==> config.mk <==
export PLATFORM = asap7
export DESIGN_NAME = load_cell_a2d
export DESIGN_NICKNAME = d
export VERILOG_FILES = /design/src/rtl/load_cell_a2d.sv
export SDC_FILE = /design/constraint.sdc
export NUM_CORES = 1
export LEC_CHECK = 0
export BUFFER_PORTS_ARGS = -buffer_cell BUFx2_ASAP7_75t_R
export CAP_MARGIN = 20
export CORE_ASPECT_RATIO = 2
export CORE_MARGIN = 2.5
export CORE_UTILIZATION = 55
export CORNER = TC
export CTS_CLUSTER_DIAMETER = 40
export CTS_CLUSTER_SIZE = 16
export DETAILED_ROUTE_END_ITERATION = 10
export PLACE_DENSITY = 0.89
export SLEW_MARGIN = 20
export SYNTH_ARGS = -nofsm -noshare
export SYNTH_HDL_FRONTEND = slang
export SYNTH_SLANG_ARGS = --single-unit
==> constraint.sdc <==
# times in ps, capacitances in fF
create_clock -name clk -period 340 [get_ports clk]
set_clock_uncertainty 20 [all_clocks]
set_input_delay 0 -clock clk [delete_from_list [all_inputs] [get_ports clk]]
set_output_delay 0 -clock clk [all_outputs]
set_load 10 [all_outputs]
==> src/rtl/load_cell_a2d.sv <==
// load_cell_a2d: round-robin A2D front end for an ADC128S-style SPI converter.
//
// Each nxt strobe converts the next channel in the rotation (ch0, ch4, ch5, ch6) with two
// back-to-back SPI transactions. The first returns stale data from the previous channel and
// is discarded. The low 12 bits of the second land in the matching result register.
//
// Ports:
//   clk        system clock (50 MHz); SCLK = clk/32
//   rst_n      synchronous active-low reset
//   nxt        one-cycle request to convert the next channel (ignored while busy)
//   MISO       serial data from the ADC
//   SS_n       active-low slave select
//   SCLK       serial clock, idles high
//   MOSI       serial command, MSB first
//   lft_ld     ch0 result
//   rght_ld    ch4 result
//   steer_pot  ch5 result
//   batt       ch6 result
//   cnv_cmplt  one-cycle pulse when a result register updates
//   busy       high from acceptance of nxt until cnv_cmplt
module load_cell_a2d (
  input  logic        clk,
  input  logic        rst_n,
  input  logic        nxt,
  input  logic        MISO,
  output logic        SS_n,
  output logic        SCLK,
  output logic        MOSI,
  output logic [11:0] lft_ld,
  output logic [11:0] rght_ld,
  output logic [11:0] steer_pot,
  output logic [11:0] batt,
  output logic        cnv_cmplt,
  output logic        busy
);

  typedef enum logic [2:0] {StIdle, StTrn1, StGap, StTrn2, StDone} state_e;

  // The divider rests at DivIdle, so the first cycle of SS_n low already sees DivIdle + 1.
  // That places the first SCLK fall 8 clks after SS_n falls.
  localparam logic [4:0] DivIdle = 5'b10111;
  localparam logic [4:0] DivFall = 5'b11111;  // cycle before an SCLK fall: shift TX
  localparam logic [4:0] DivSamp = 5'b10001;  // one clk after an SCLK rise: sample MISO

  state_e      state_q, state_d;
  logic        ss_n_q, ss_n_d;
  logic [4:0]  div_q, div_d;
  logic [4:0]  cnt_q, cnt_d;  // sample count in a transaction, cycle count in GAP
  logic [15:0] tx_q, tx_d;
  logic [15:0] rx_q, rx_d;
  logic [1:0]  rr_q, rr_d;
  logic [11:0] lft_q, lft_d, rght_q, rght_d, steer_q, steer_d, batt_q, batt_d;
  logic        cmplt_q, cmplt_d;
  logic        busy_q, busy_d;

  logic [2:0]  ch;
  logic [15:0] cmd;
  logic        trn_end;

  always_comb begin
    case (rr_q)
      2'd0:    ch = 3'd0;
      2'd1:    ch = 3'd4;
      2'd2:    ch = 3'd5;
      default: ch = 3'd6;
    endcase
  end

  assign cmd = {2'b00, ch, 11'h000};

  // Back porch: after the 16th sample, the next would-be fall point ends the transaction.
  assign trn_end = !ss_n_q && (div_q == DivFall) && (cnt_q == 5'd16);

  always_comb begin
    state_d = state_q;
    ss_n_d  = ss_n_q;
    tx_d    = tx_q;
    rx_d    = rx_q;
    cnt_d   = cnt_q;
    rr_d    = rr_q;
    lft_d   = lft_q;
    rght_d  = rght_q;
    steer_d = steer_q;
    batt_d  = batt_q;
    cmplt_d = 1'b0;
    busy_d  = busy_q;

    if (!ss_n_q) begin
      if (div_q == DivFall) tx_d = {tx_q[14:0], 1'b0};
      if (div_q == DivSamp) begin
        rx_d  = {rx_q[14:0], MISO};
        cnt_d = cnt_q + 5'd1;
      end
    end

    case (state_q)
      StIdle: begin
        if (nxt) begin
          state_d = StTrn1;
          ss_n_d  = 1'b0;
          tx_d    = cmd;
          cnt_d   = 5'd0;
          busy_d  = 1'b1;
        end
      end
      StTrn1: begin
        if (trn_end) begin
          state_d = StGap;
          ss_n_d  = 1'b1;
          cnt_d   = 5'd0;
        end
      end
      StGap: begin
        if (cnt_q == 5'd1) begin
          state_d = StTrn2;
          ss_n_d  = 1'b0;
          tx_d    = cmd;
          cnt_d   = 5'd0;
        end else begin
          cnt_d = cnt_q + 5'd1;
        end
      end
      StTrn2: begin
        if (trn_end) begin
          state_d = StDone;
          ss_n_d  = 1'b1;
        end
      end
      StDone: begin
        case (rr_q)
          2'd0:    lft_d   = rx_q[11:0];
          2'd1:    rght_d  = rx_q[11:0];
          2'd2:    steer_d = rx_q[11:0];
          default: batt_d  = rx_q[11:0];
        endcase
        cmplt_d = 1'b1;
        busy_d  = 1'b0;
        rr_d    = rr_q + 2'd1;
        state_d = StIdle;
      end
      default: state_d = StIdle;
    endcase

    div_d = ss_n_d ? DivIdle : div_q + 5'd1;
  end

  always_ff @(posedge clk) begin
    if (!rst_n) begin
      state_q <= StIdle;
      ss_n_q  <= 1'b1;
      div_q   <= DivIdle;
      cnt_q   <= 5'd0;
      tx_q    <= 16'h0000;
      rx_q    <= 16'h0000;
      rr_q    <= 2'd0;
      lft_q   <= 12'h000;
      rght_q  <= 12'h000;
      steer_q <= 12'h000;
      batt_q  <= 12'h000;
      cmplt_q <= 1'b0;
      busy_q  <= 1'b0;
    end else begin
      state_q <= state_d;
      ss_n_q  <= ss_n_d;
      div_q   <= div_d;
      cnt_q   <= cnt_d;
      tx_q    <= tx_d;
      rx_q    <= rx_d;
      rr_q    <= rr_d;
      lft_q   <= lft_d;
      rght_q  <= rght_d;
      steer_q <= steer_d;
      batt_q  <= batt_d;
      cmplt_q <= cmplt_d;
      busy_q  <= busy_d;
    end
  end

  assign SS_n      = ss_n_q;
  assign SCLK      = ss_n_q ? 1'b1 : div_q[4];
  assign MOSI      = !ss_n_q && tx_q[15];
  assign lft_ld    = lft_q;
  assign rght_ld   = rght_q;
  assign steer_pot = steer_q;
  assign batt      = batt_q;
  assign cnv_cmplt = cmplt_q;
  assign busy      = busy_q;

endmodule
==> results of run 1 <==
[synthesized netlist by cell type]
cell type,number
INVx1,82
OR4x1,1
AO22x1,1
AND5x2,1
OR3x1,7
BUFx2,15
AO32x1,1
NOR3x2,1
AO21x1,8
OR2x2,16
XNOR2x2,5
AOI211x1,4
AND3x2,1
AND4x1,2
AOI221x1,2
OAI21x1,3
AND3x1,10
AOI22x1,1
AND2x2,10
DFFHQNx1,94
OR3x2,1
BUFx3,6
OR5x1,1
BUFx6f,5
NOR2x1,5
BUFx12f,3
OA211x2,76
BUFx4f,1
NAND2x1,62
OA21x2,7
AND5x1,2
XOR2x2,1
NAND3x1,2
INVx2,5
NOR2x2,1
AOI21x1,1
[cell families (layout without fill, tap and decap cells)]
| kind of cell | after synthesis | in the layout |
|---|---|---|
| AND/OR/NAND/NOR | 123 | 123 |
| AO/OA/AOI/OAI | 104 | 104 |
| XOR/XNOR | 6 | 6 |
| buffers and inverters | 117 | 179 |
| flip-flops | 94 | 94 |
[placed cells by master, fill, tap and decap left out, drive strengths merged]
cell type,netlist,final
AND2,10,10
DFFHQN,94,94
AND5,3,3
XOR2,1,1
AO21,8,8
INV,87,92
AO22,1,1
OR3,8,8
OAI21,3,3
AOI221,2,2
AOI211,4,4
AND3,11,11
AOI22,1,1
OA21,7,7
CKINVDC,0,2
OR4,1,1
NOR3,1,1
XNOR2,5,5
AND4,2,2
OA211,76,76
AOI21,1,1
AO32,1,1
NAND3,2,2
OR5,1,1
OR2,16,16
BUF,30,85
NAND2,62,62
NOR2,6,6
[power by group through the flow]
stage	Combinational, mW	Clock [mW]	Sequential [mW]
after floorplan	0.0370	0	0.355
after global placement	0.0418	0	0.354
after detailed placement	0.0425	0	0.354
after CTS	0.0442	0.184	0.339
after global routing	0.0466	0.194	0.339
final	0.0441	0.184	0.339
[worst max-delay path by stage]
stage / endpoint / from / slack, ps
global placement: state_q[1] / div_q[1] / 57
global route: cnt_q[4] / div_q[1] / 22
finish: cnt_q[4] / div_q[1] / 34
CTS: cnt_q[4] / div_q[1] / 35
floorplan: batt[0] / state_q[1] / 53
detailed placement: tx_q[13] / div_q[1] / 52
[cell type report]
class	instances	share of cell area, %
multi-input combinational	233	37.0
timing repair buffer	76	8.61
sequential	94	41.0
clock inverter	7	1.66
inverter	87	5.80
clock buffer	9	1.37
tap	106	4.62
[routing by layer]
metal / vias up / GRT usage, %
M4: 37 / 2.17
M6: 0 / 0
M5: 0 / 1.65
M1: 1563 / -
M3: 180 / 12.6
M7: - / 0
M2: 2053 / 10.5
[metrics by stage]
stage	util, %	hold WS [ps]
6_report	64.1	3.49
3_3_place_gp	61.6	33.5
2_1_floorplan	-	-9.90
4_1_cts	64.1	1.56
5_1_grt	64.1	2.32
3_5_place_dp	61.6	33.6
[state kept, by name, summed over array words and instances, names as in the netlist]
name / cells
rx_q: 12
tx_q: 16
rr_q: 2
div_q: 5
rght_ld: 12
state_q: 3
busy: 1
cnv_cmplt: 1
lft_ld: 12
steer_pot: 12
SS_n: 1
cnt_q: 5
batt: 12
[worst register-to-register path, stage by stage (launching register included)]
cell and delay (ps):
DFFHQNx1 75, OR4x1 59, NOR3x2 38, AO21x1 38, AOI21x1 18, AO32x1 37, BUFx2 20
==> out/results.txt, run 1 <==
placed insts: 587
Seq cells post-synth: 94
Die ar.: 243 um^2
buffers and inverters on the worst path: 1
Post-Syn Instances: 444
Clk Latency, worst-skew pair: 67 ps
Peak supply drop: 2890 uV
I/O Buffers: 56
CTS tree: built
Clock Tree Root: BUFx4
switching pwr: 0.154 mW
Worst R2R Path Depth: 6
storage element area: 27.4 um^2
max layer used: M5
CTS max path bufs: 2
max cap viols: 0
GPL Wtd Cong: 0.534
simple-gate portion of the synthesized area: 19.5%
M4 WL: 95 um
library cells used by synthesis: 36
Hold Path End: state_q[0]
crit-path max cell delay: 75 ps
worst hold path cell count: 3
Post-DRT Antenna Nets: 0
Final Routed Wirelength: 1110 um
Die H: 19.7 um
Crit. path cell count: 6
Seq/Total Area, Yosys: 46.2%
worst hold path startpoint: rst_n
largest family of logic cells by synthesized area: compound AO/OA/AOI/OAI gates
I/O pin total: 57
DR WL/cell: 1.81 um
area delta synth->final: 12.9%
post-CTS sizing: 0
vias in the first global route: 3574
# hold bufs at CTS: 9
num rows: 53
diode count: 0
Hold WC Path Type: in2reg
post-synthesis compound-gate area fraction: 20.7%
total gr overflow: 0
Reg clk slew, reported paths: 30 ps
PwrDens: 8480 nW/um^2
CTS Sinks: 94
Avg Cell Area, Syn: 0.134 um^2
first drt pass iteration count: 4
Initial DRC Count: 150
Total Routing Usage GR: 5.61%
Mapped Area: 59.3 um^2
dominant cells by area after synthesis: DFFHQNx1 (46%), OA211x2 (15%), NAND2x1 (9.1%), INVx1 (6.1%), OR2x2 (2.4%)
transition time of the tightest slew-check pin: 143 ps
Synth top area share: 46.2%
reg-to-reg endpoint: cnt_q[4]
reg2reg setup slack: 34 ps
critical path startpoint category: flip-flop
post-route cell area: 66.9 um^2
Setup violations, final: 0
setup TNS: 0 ps
Fin. Hold Viols: 0
unrepaired setup endpoints after global routing: false
CP arrival: 351 ps
crit-path cells: OR4x1 -> NOR3x2 -> AO21x1 -> AOI21x1 -> AO32x1 -> BUFx2
WP data required: 386 ps
Crit-path slowest cell: DFFHQNx1
combinational power share: 7.8%
syn nets: 448
Non-Filler Instances: 612
Sw Share: 27.1%
Num CTS Buffers: 9
Setup Fix Bufs, Post-CTS: 0
DP Worst Slack: 51.6 ps
die width: 12.3 um
slew margin rel.: 55.4%
Final Slew Violations: 0
CP top delay family: simple AND/OR/NAND/NOR gates
share of layout cells above drive strength 1: 42.9%
worst-path fanout max: 13
Post-DP HPWL: 838 um
first-pass GRT wire length: 1770 um
Power, Total: 0.567 mW
fmax: 3.27 GHz
htree depth: 3
largest net degree at the start of global routing: 47
# fillers: 509
Internal: 0.413 mW
YS warnings: 1
adder-cell area share of the yosys netlist: 0%
post-route DRC violation count: 0
Pleak: 66.2 nW
Final Cycle Share: 89.9%
WS Path Type: reg2reg
fin crit period: 306 ps
Yosys top cell by area: DFFHQNx1
Flop pwr share: 59.8%
post-synthesis xor/xnor area fraction: 1.62%
outcome: complete, no violations
area occupied by multi-input gates: 24.7 um^2
nets: 505
final worst-path setup slack: 34.5 ps
M3 WL: 594 um
via count: 3833
Placed Instance Area: 64.2 um^2
vias per cell: 6.26
starting density of the core: 56.8%
CP Capture Type: flip-flop
core area: 104 um^2
Critical R2R Launch: div_q[1]
wire length on M2: 375 um
Clock power frac: 32.4%
No activity file was read; power rests on OpenSTA's default activity.
==> inputs of run 2 (changes only) <==
--- a/config.mk
+++ b/config.mk
@@ -15,6 +15,7 @@
 export CTS_CLUSTER_SIZE = 16
 export DETAILED_ROUTE_END_ITERATION = 10
 export PLACE_DENSITY = 0.89
+export SETUP_SLACK_MARGIN = 10.0
 export SLEW_MARGIN = 20
 export SYNTH_ARGS = -nofsm -noshare
 export SYNTH_HDL_FRONTEND = slang
==> constraint.sdc (replaced) <==
# times in ps, capacitances in fF
create_clock -name clk -period 340 [get_ports clk]
set_clock_uncertainty 20 [all_clocks]
set_input_delay 17 -clock clk [delete_from_list [all_inputs] [get_ports clk]]
set_output_delay 17 -clock clk [all_outputs]
set_load 10 [all_outputs]
==> out/results.txt, run 2 (synthesized netlist as in run 1, its figures left out) <==
WS Path Type: reg2reg
CP arrival: 337 ps (-14 ps)
largest net degree at the start of global routing: 47 (unchanged)
CTS tree: built
vias per cell: 6.27 (+0.11%)
most frequent cells in the layout: DFFHQNx1 (94), INVx1 (82), OA211x2 (76)
Initial DRC Count: 135 (-10%)
Peak supply drop: 2880 uV (-0.32%)
fmax: 3.39 GHz (+3.6%)
wire length on M2: 382 um (+1.9%)
Final Slew Violations: 0 (unchanged)
die width: 12.3 um (unchanged)
unrepaired setup endpoints after global routing: false
Die H: 19.7 um (unchanged)
slew margin rel.: 55.0% (-0.37 points)
Core Util, Final: 63.8% (-0.35 points)
Final Cycle Share: 86.7% (-3.2 points)
critical path startpoint category: flip-flop
Total Routing Usage GR: 5.58% (-0.034 points)
worst-path fanout max: 15 (+2)
htree depth: 3 (unchanged)
worst hold path cell count: 2 (-1)
GPL Wtd Cong: 0.534 (unchanged)
I/O Buffers: 56 (unchanged)
M3 WL: 603 um (+1.5%)
core area: 104 um^2 (unchanged)
Pleak: 65.8 nW (-0.73%)
max FFs per register: 16 (unchanged)
diode count: 0 (unchanged)
M4 WL: 90 um (-5.3%)
CTS Sinks: 94 (unchanged)
Setup violations, final: 0 (unchanged)
PwrDens: 8520 nW/um^2 (+0.45%)
I/O pin total: 57 (unchanged)
Final Routed Wirelength: 1110 um (+0.18%)
Num CTS Buffers: 9 (unchanged)
total gr overflow: 0 (unchanged)
starting density of the core: 56.8% (unchanged)
Post-DP HPWL: 838 um (unchanged)
Clk Latency, worst-skew pair: 67 ps (about the same)
Fin. Hold Viols: 0 (unchanged)
Post-DRT Antenna Nets: 0 (unchanged)
Die ar.: 243 um^2 (unchanged)
DR WL/cell: 1.83 um (+1.0%)
setup TNS: 0 ps (unchanged)
first drt pass iteration count: 4 (unchanged)
via count: 3806 (-0.70%)
nets: 500 (-0.99%)
commonest non-fill, non-tap cell in the layout: DFFHQNx1
post-route DRC violation count: 0 (unchanged)
Clock Tree Root: BUFx4
WP data required: 382 ps (-3 ps)
Hold WC Path Type: in2reg
area delta synth->final: 12.2%
CTS max path bufs: 2 (unchanged)
Power, Total: 0.567 mW (-0.10%)
share of layout cells above drive strength 1: 42.3% (-0.57 points)
CP Capture Type: flip-flop
largest register by flop count: tx_q
Worst R2R Path Depth: 5 (-1)
outcome: complete, no violations
num rows: 53 (unchanged)
first-pass GRT wire length: 1760 um (-0.79%)
vias in the first global route: 3538 (-1.0%)
max cap viols: 0 (unchanged)
transition time of the tightest slew-check pin: 144 ps (+1.20 ps)
fin crit period: 295 ps (-10.7 ps)
Reg clk slew, reported paths: 29 ps (about the same)
[run 2: cell count changes in the layout (fill, tap and decap cells not counted)]
cell and delta:
BUFx2 -5
[run 2: what timing repair did]
item / 4_1_cts / 5_1_grt
setup buffers: 0 / 0
resized for setup: 0 / 0
endpoints found under the hold margin: 4 / 0
hold buffers: 4 / 0
[run 2: layout make-up]
type                    instances  area, um^2
clock buffers                   9       0.919
clock inverters                 7        1.11
fillers                       513        37.8
inverters                      87        3.88
multi-input cells             233        24.7
flip-flops and latches         94        27.4
well taps                     106        3.09
repair buffers                 71        5.39
[run 2: routing by layer]
layer  global-route usage (%)  vias up  part of all wire [%]
M1                          -     1553                     -
M3                       12.5      166                    54
M5                       1.65        0                   3.1
M7                          0        -                     0
M4                       2.20       38                   8.1
M6                          0        0                     0
M2                       10.4     2049                    34
[run 2: worst max-delay path, stage by stage (launching register included)]
cell and delay (ps):
DFFHQNx1 74, OR4x1 59, NOR3x2 38, BUFx3 44, NAND2x1 13, OA211x2 39
[run 2: through the flow]
stage | std cells | hold WS (ps) | cell area, um^2 | worst slack [ps]
floorplan | 444 | 7.10 | 59.3 | 53.3
global placement | 587 | 39.5 | 64.2 | 56.8
detailed placement | 587 | 42.1 | 64.2 | 51.6
CTS | 607 | 1.69 | 66.5 | 46.6
global route | 607 | 1.39 | 66.5 | 35.5
finish | 607 | 3.87 | 66.5 | 45.2
[run 2: final timing paths]
check / from / slack (ps) / end
worst min register to register: cnt_q[2] / 42 / cnt_q[2]
worst max-delay path: div_q[1] / 45 / tx_q[8]
worst max register to register: div_q[1] / 45 / tx_q[8]
worst min-delay path: rst_n / 4 / state_q[0]
[run 2: where the power goes]
group          internal [mW]  switching [mW]  leakage (nW)  total, mW
combinational         0.0187          0.0248          43.3     0.0435
sequential             0.334         0.00560          20.6      0.339
clock                 0.0606           0.123          1.90      0.184
total                  0.413           0.154          65.8      0.567
==> inputs of run 3 (changes only) <==
--- a/config.mk
+++ b/config.mk
@@ -14,7 +14,7 @@
 export CTS_CLUSTER_DIAMETER = 40
 export CTS_CLUSTER_SIZE = 16
 export DETAILED_ROUTE_END_ITERATION = 10
-export PLACE_DENSITY = 0.89
+export PLACE_DENSITY = 0.86
 export SETUP_SLACK_MARGIN = 10.0
 export SLEW_MARGIN = 20
 export SYNTH_ARGS = -nofsm -noshare
==> out/results.txt, run 3 (synthesized netlist as in run 1, its figures left out) <==
Post-DRT Antenna Nets: 0 (unchanged)
GPL Wtd Cong: 0.527 (-1.4%)
first-pass GRT wire length: 1750 um (-0.57%)
I/O Buffers: 56 (unchanged)
# hold bufs at CTS: 3 (-1)
PwrDens: 9170 nW/um^2 (+7.7%)
Hold WC Path Type: in2reg
CTS max path bufs: 2 (unchanged)
worst hold path cell count: 4 (+2)
slew margin rel.: 54.1% (-0.96 points)
Clock Tree Root: BUFx4
reg2reg setup slack: 43 ps (-3 ps)
diode count: 0 (unchanged)
area delta synth->final: 13.4%
Die ar.: 243 um^2 (unchanged)
fmax: 3.36 GHz (-0.87%)
Worst R2R Path Depth: 5 (unchanged)
die width: 12.3 um (unchanged)
Peak supply drop: 2890 uV (+0.47%)
# fillers: 559 (+9.0%)
Fin. Hold Viols: 0 (unchanged)
worst hold path startpoint: MISO
unrepaired setup endpoints after global routing: false
max cap viols: 0 (unchanged)
WS Path Type: reg2reg
post-CTS sizing: 0 (unchanged)
Setup Fix Bufs, Post-CTS: 0 (unchanged)
Final Routed Wirelength: 1110 um (-0.36%)
Initial DRC Count: 140 (+3.7%)
worst-path fanout max: 16 (+1)
Pleak: 67.0 nW (+1.9%)
nets: 500 (unchanged)
Final Slew Violations: 0 (unchanged)
Num CTS Buffers: 9 (unchanged)
Clk Latency, worst-skew pair: 67 ps (about the same)
Power, Total: 0.617 mW (+8.8%)
commonest non-fill, non-tap cell in the layout: DFFHQNx1
share of layout cells above drive strength 1: 42.3% (unchanged)
max FFs per register: 16 (unchanged)
num rows: 53 (unchanged)
core area: 104 um^2 (unchanged)
CP arrival: 340 ps (+3 ps)
CTS Sinks: 94 (unchanged)
Reg clk slew, reported paths: 30 ps (about the same)
setup TNS: 0 ps (unchanged)
CTS tree: built
Die H: 19.7 um (unchanged)
vias in the first global route: 3581 (+1.2%)
largest register by flop count: tx_q
largest net degree at the start of global routing: 47 (unchanged)
critical path startpoint category: flip-flop
CP Launch Point: div_q[1]
outcome: complete, no violations
Final Cycle Share: 87.5% (+0.76 points)
fin crit period: 297 ps (+2.60 ps)
transition time of the tightest slew-check pin: 147 ps (+3.06 ps)
htree depth: 3 (unchanged)
CP Capture Type: flip-flop
via count: 3829 (+0.60%)
total gr overflow: 0 (unchanged)
DR WL/cell: 1.82 um (-0.36%)
most frequent cells in the layout: DFFHQNx1 (94), INVx1 (82), OA211x2 (76)
Critical R2R Launch: div_q[1]
WP data required: 383 ps (about the same)
Post-DP HPWL: 823 um (-1.8%)
Total Routing Usage GR: 5.52% (-0.053 points)
vias per cell: 6.31 (+0.60%)
I/O pin total: 57 (unchanged)
post-route DRC violation count: 0 (unchanged)
WHS: 2.26 ps (-1.61 ps)
starting density of the core: 56.8% (unchanged)
Setup violations, final: 0 (unchanged)
first drt pass iteration count: 4 (unchanged)
-- run 3: final timing paths --
path	endpoint
setup reg to reg	tx_q[6]
hold reg to reg	cnt_q[2]
hold / removal	rx_q[0]
setup / recovery	tx_q[6]
-- run 3: worst max-delay path: stages, from the launching register on --
cell	delay, ps
DFFHQNx1	74
OR4x1	60
NOR3x2	43
BUFx3	43
NAND2x1	12
OA211x2	37
-- run 3: per-stage QoR --
| stage | instances | setup WS [ps] | instance area (um^2) | utilization [%] |
|---|---|---|---|---|
| 2_1_floorplan | 444 | 53.3 | 59.3 | - |
| 4_1_cts | 607 | 44.2 | 67.2 | 64.4 |
| 5_1_grt | 607 | 33.8 | 67.2 | 64.4 |
| 3_5_place_dp | 588 | 46.7 | 64.3 | 61.6 |
| 6_report | 607 | 42.6 | 67.2 | 64.4 |
| 3_3_place_gp | 588 | 52.0 | 64.3 | 61.6 |
-- run 3: layout make-up --
cell class	count	area, um^2	share of cell area (%)
Sequential cell	94	27.4	40.8
Inverter	87	3.88	5.77
Clock inverter	4	0.919	1.37
Tap cell	106	3.09	4.60
Timing Repair Buffer	71	5.41	8.05
Clock buffer	12	1.76	2.62
Multi-Input combinational cell	233	24.7	36.8
-- run 3: where the power goes --
group | leakage [nW] | internal (mW) | switching (mW)
Clock | 3.04 | 0.111 | 0.123
Sequential | 20.6 | 0.334 | 0.00552
Combinational | 43.4 | 0.0185 | 0.0249
Total | 67.0 | 0.463 | 0.153
-- run 3: metal layers --
metal  vias to the layer above  routed length, um  global-route usage, %
M4                          40                 78                   2.10
M7                           -                  0                      0
M2                        2081                377                   10.2
M5                           0                 48                   1.90
M3                         155                600                   12.4
M6                           0                  0                      0
M1                        1553                  -                      -
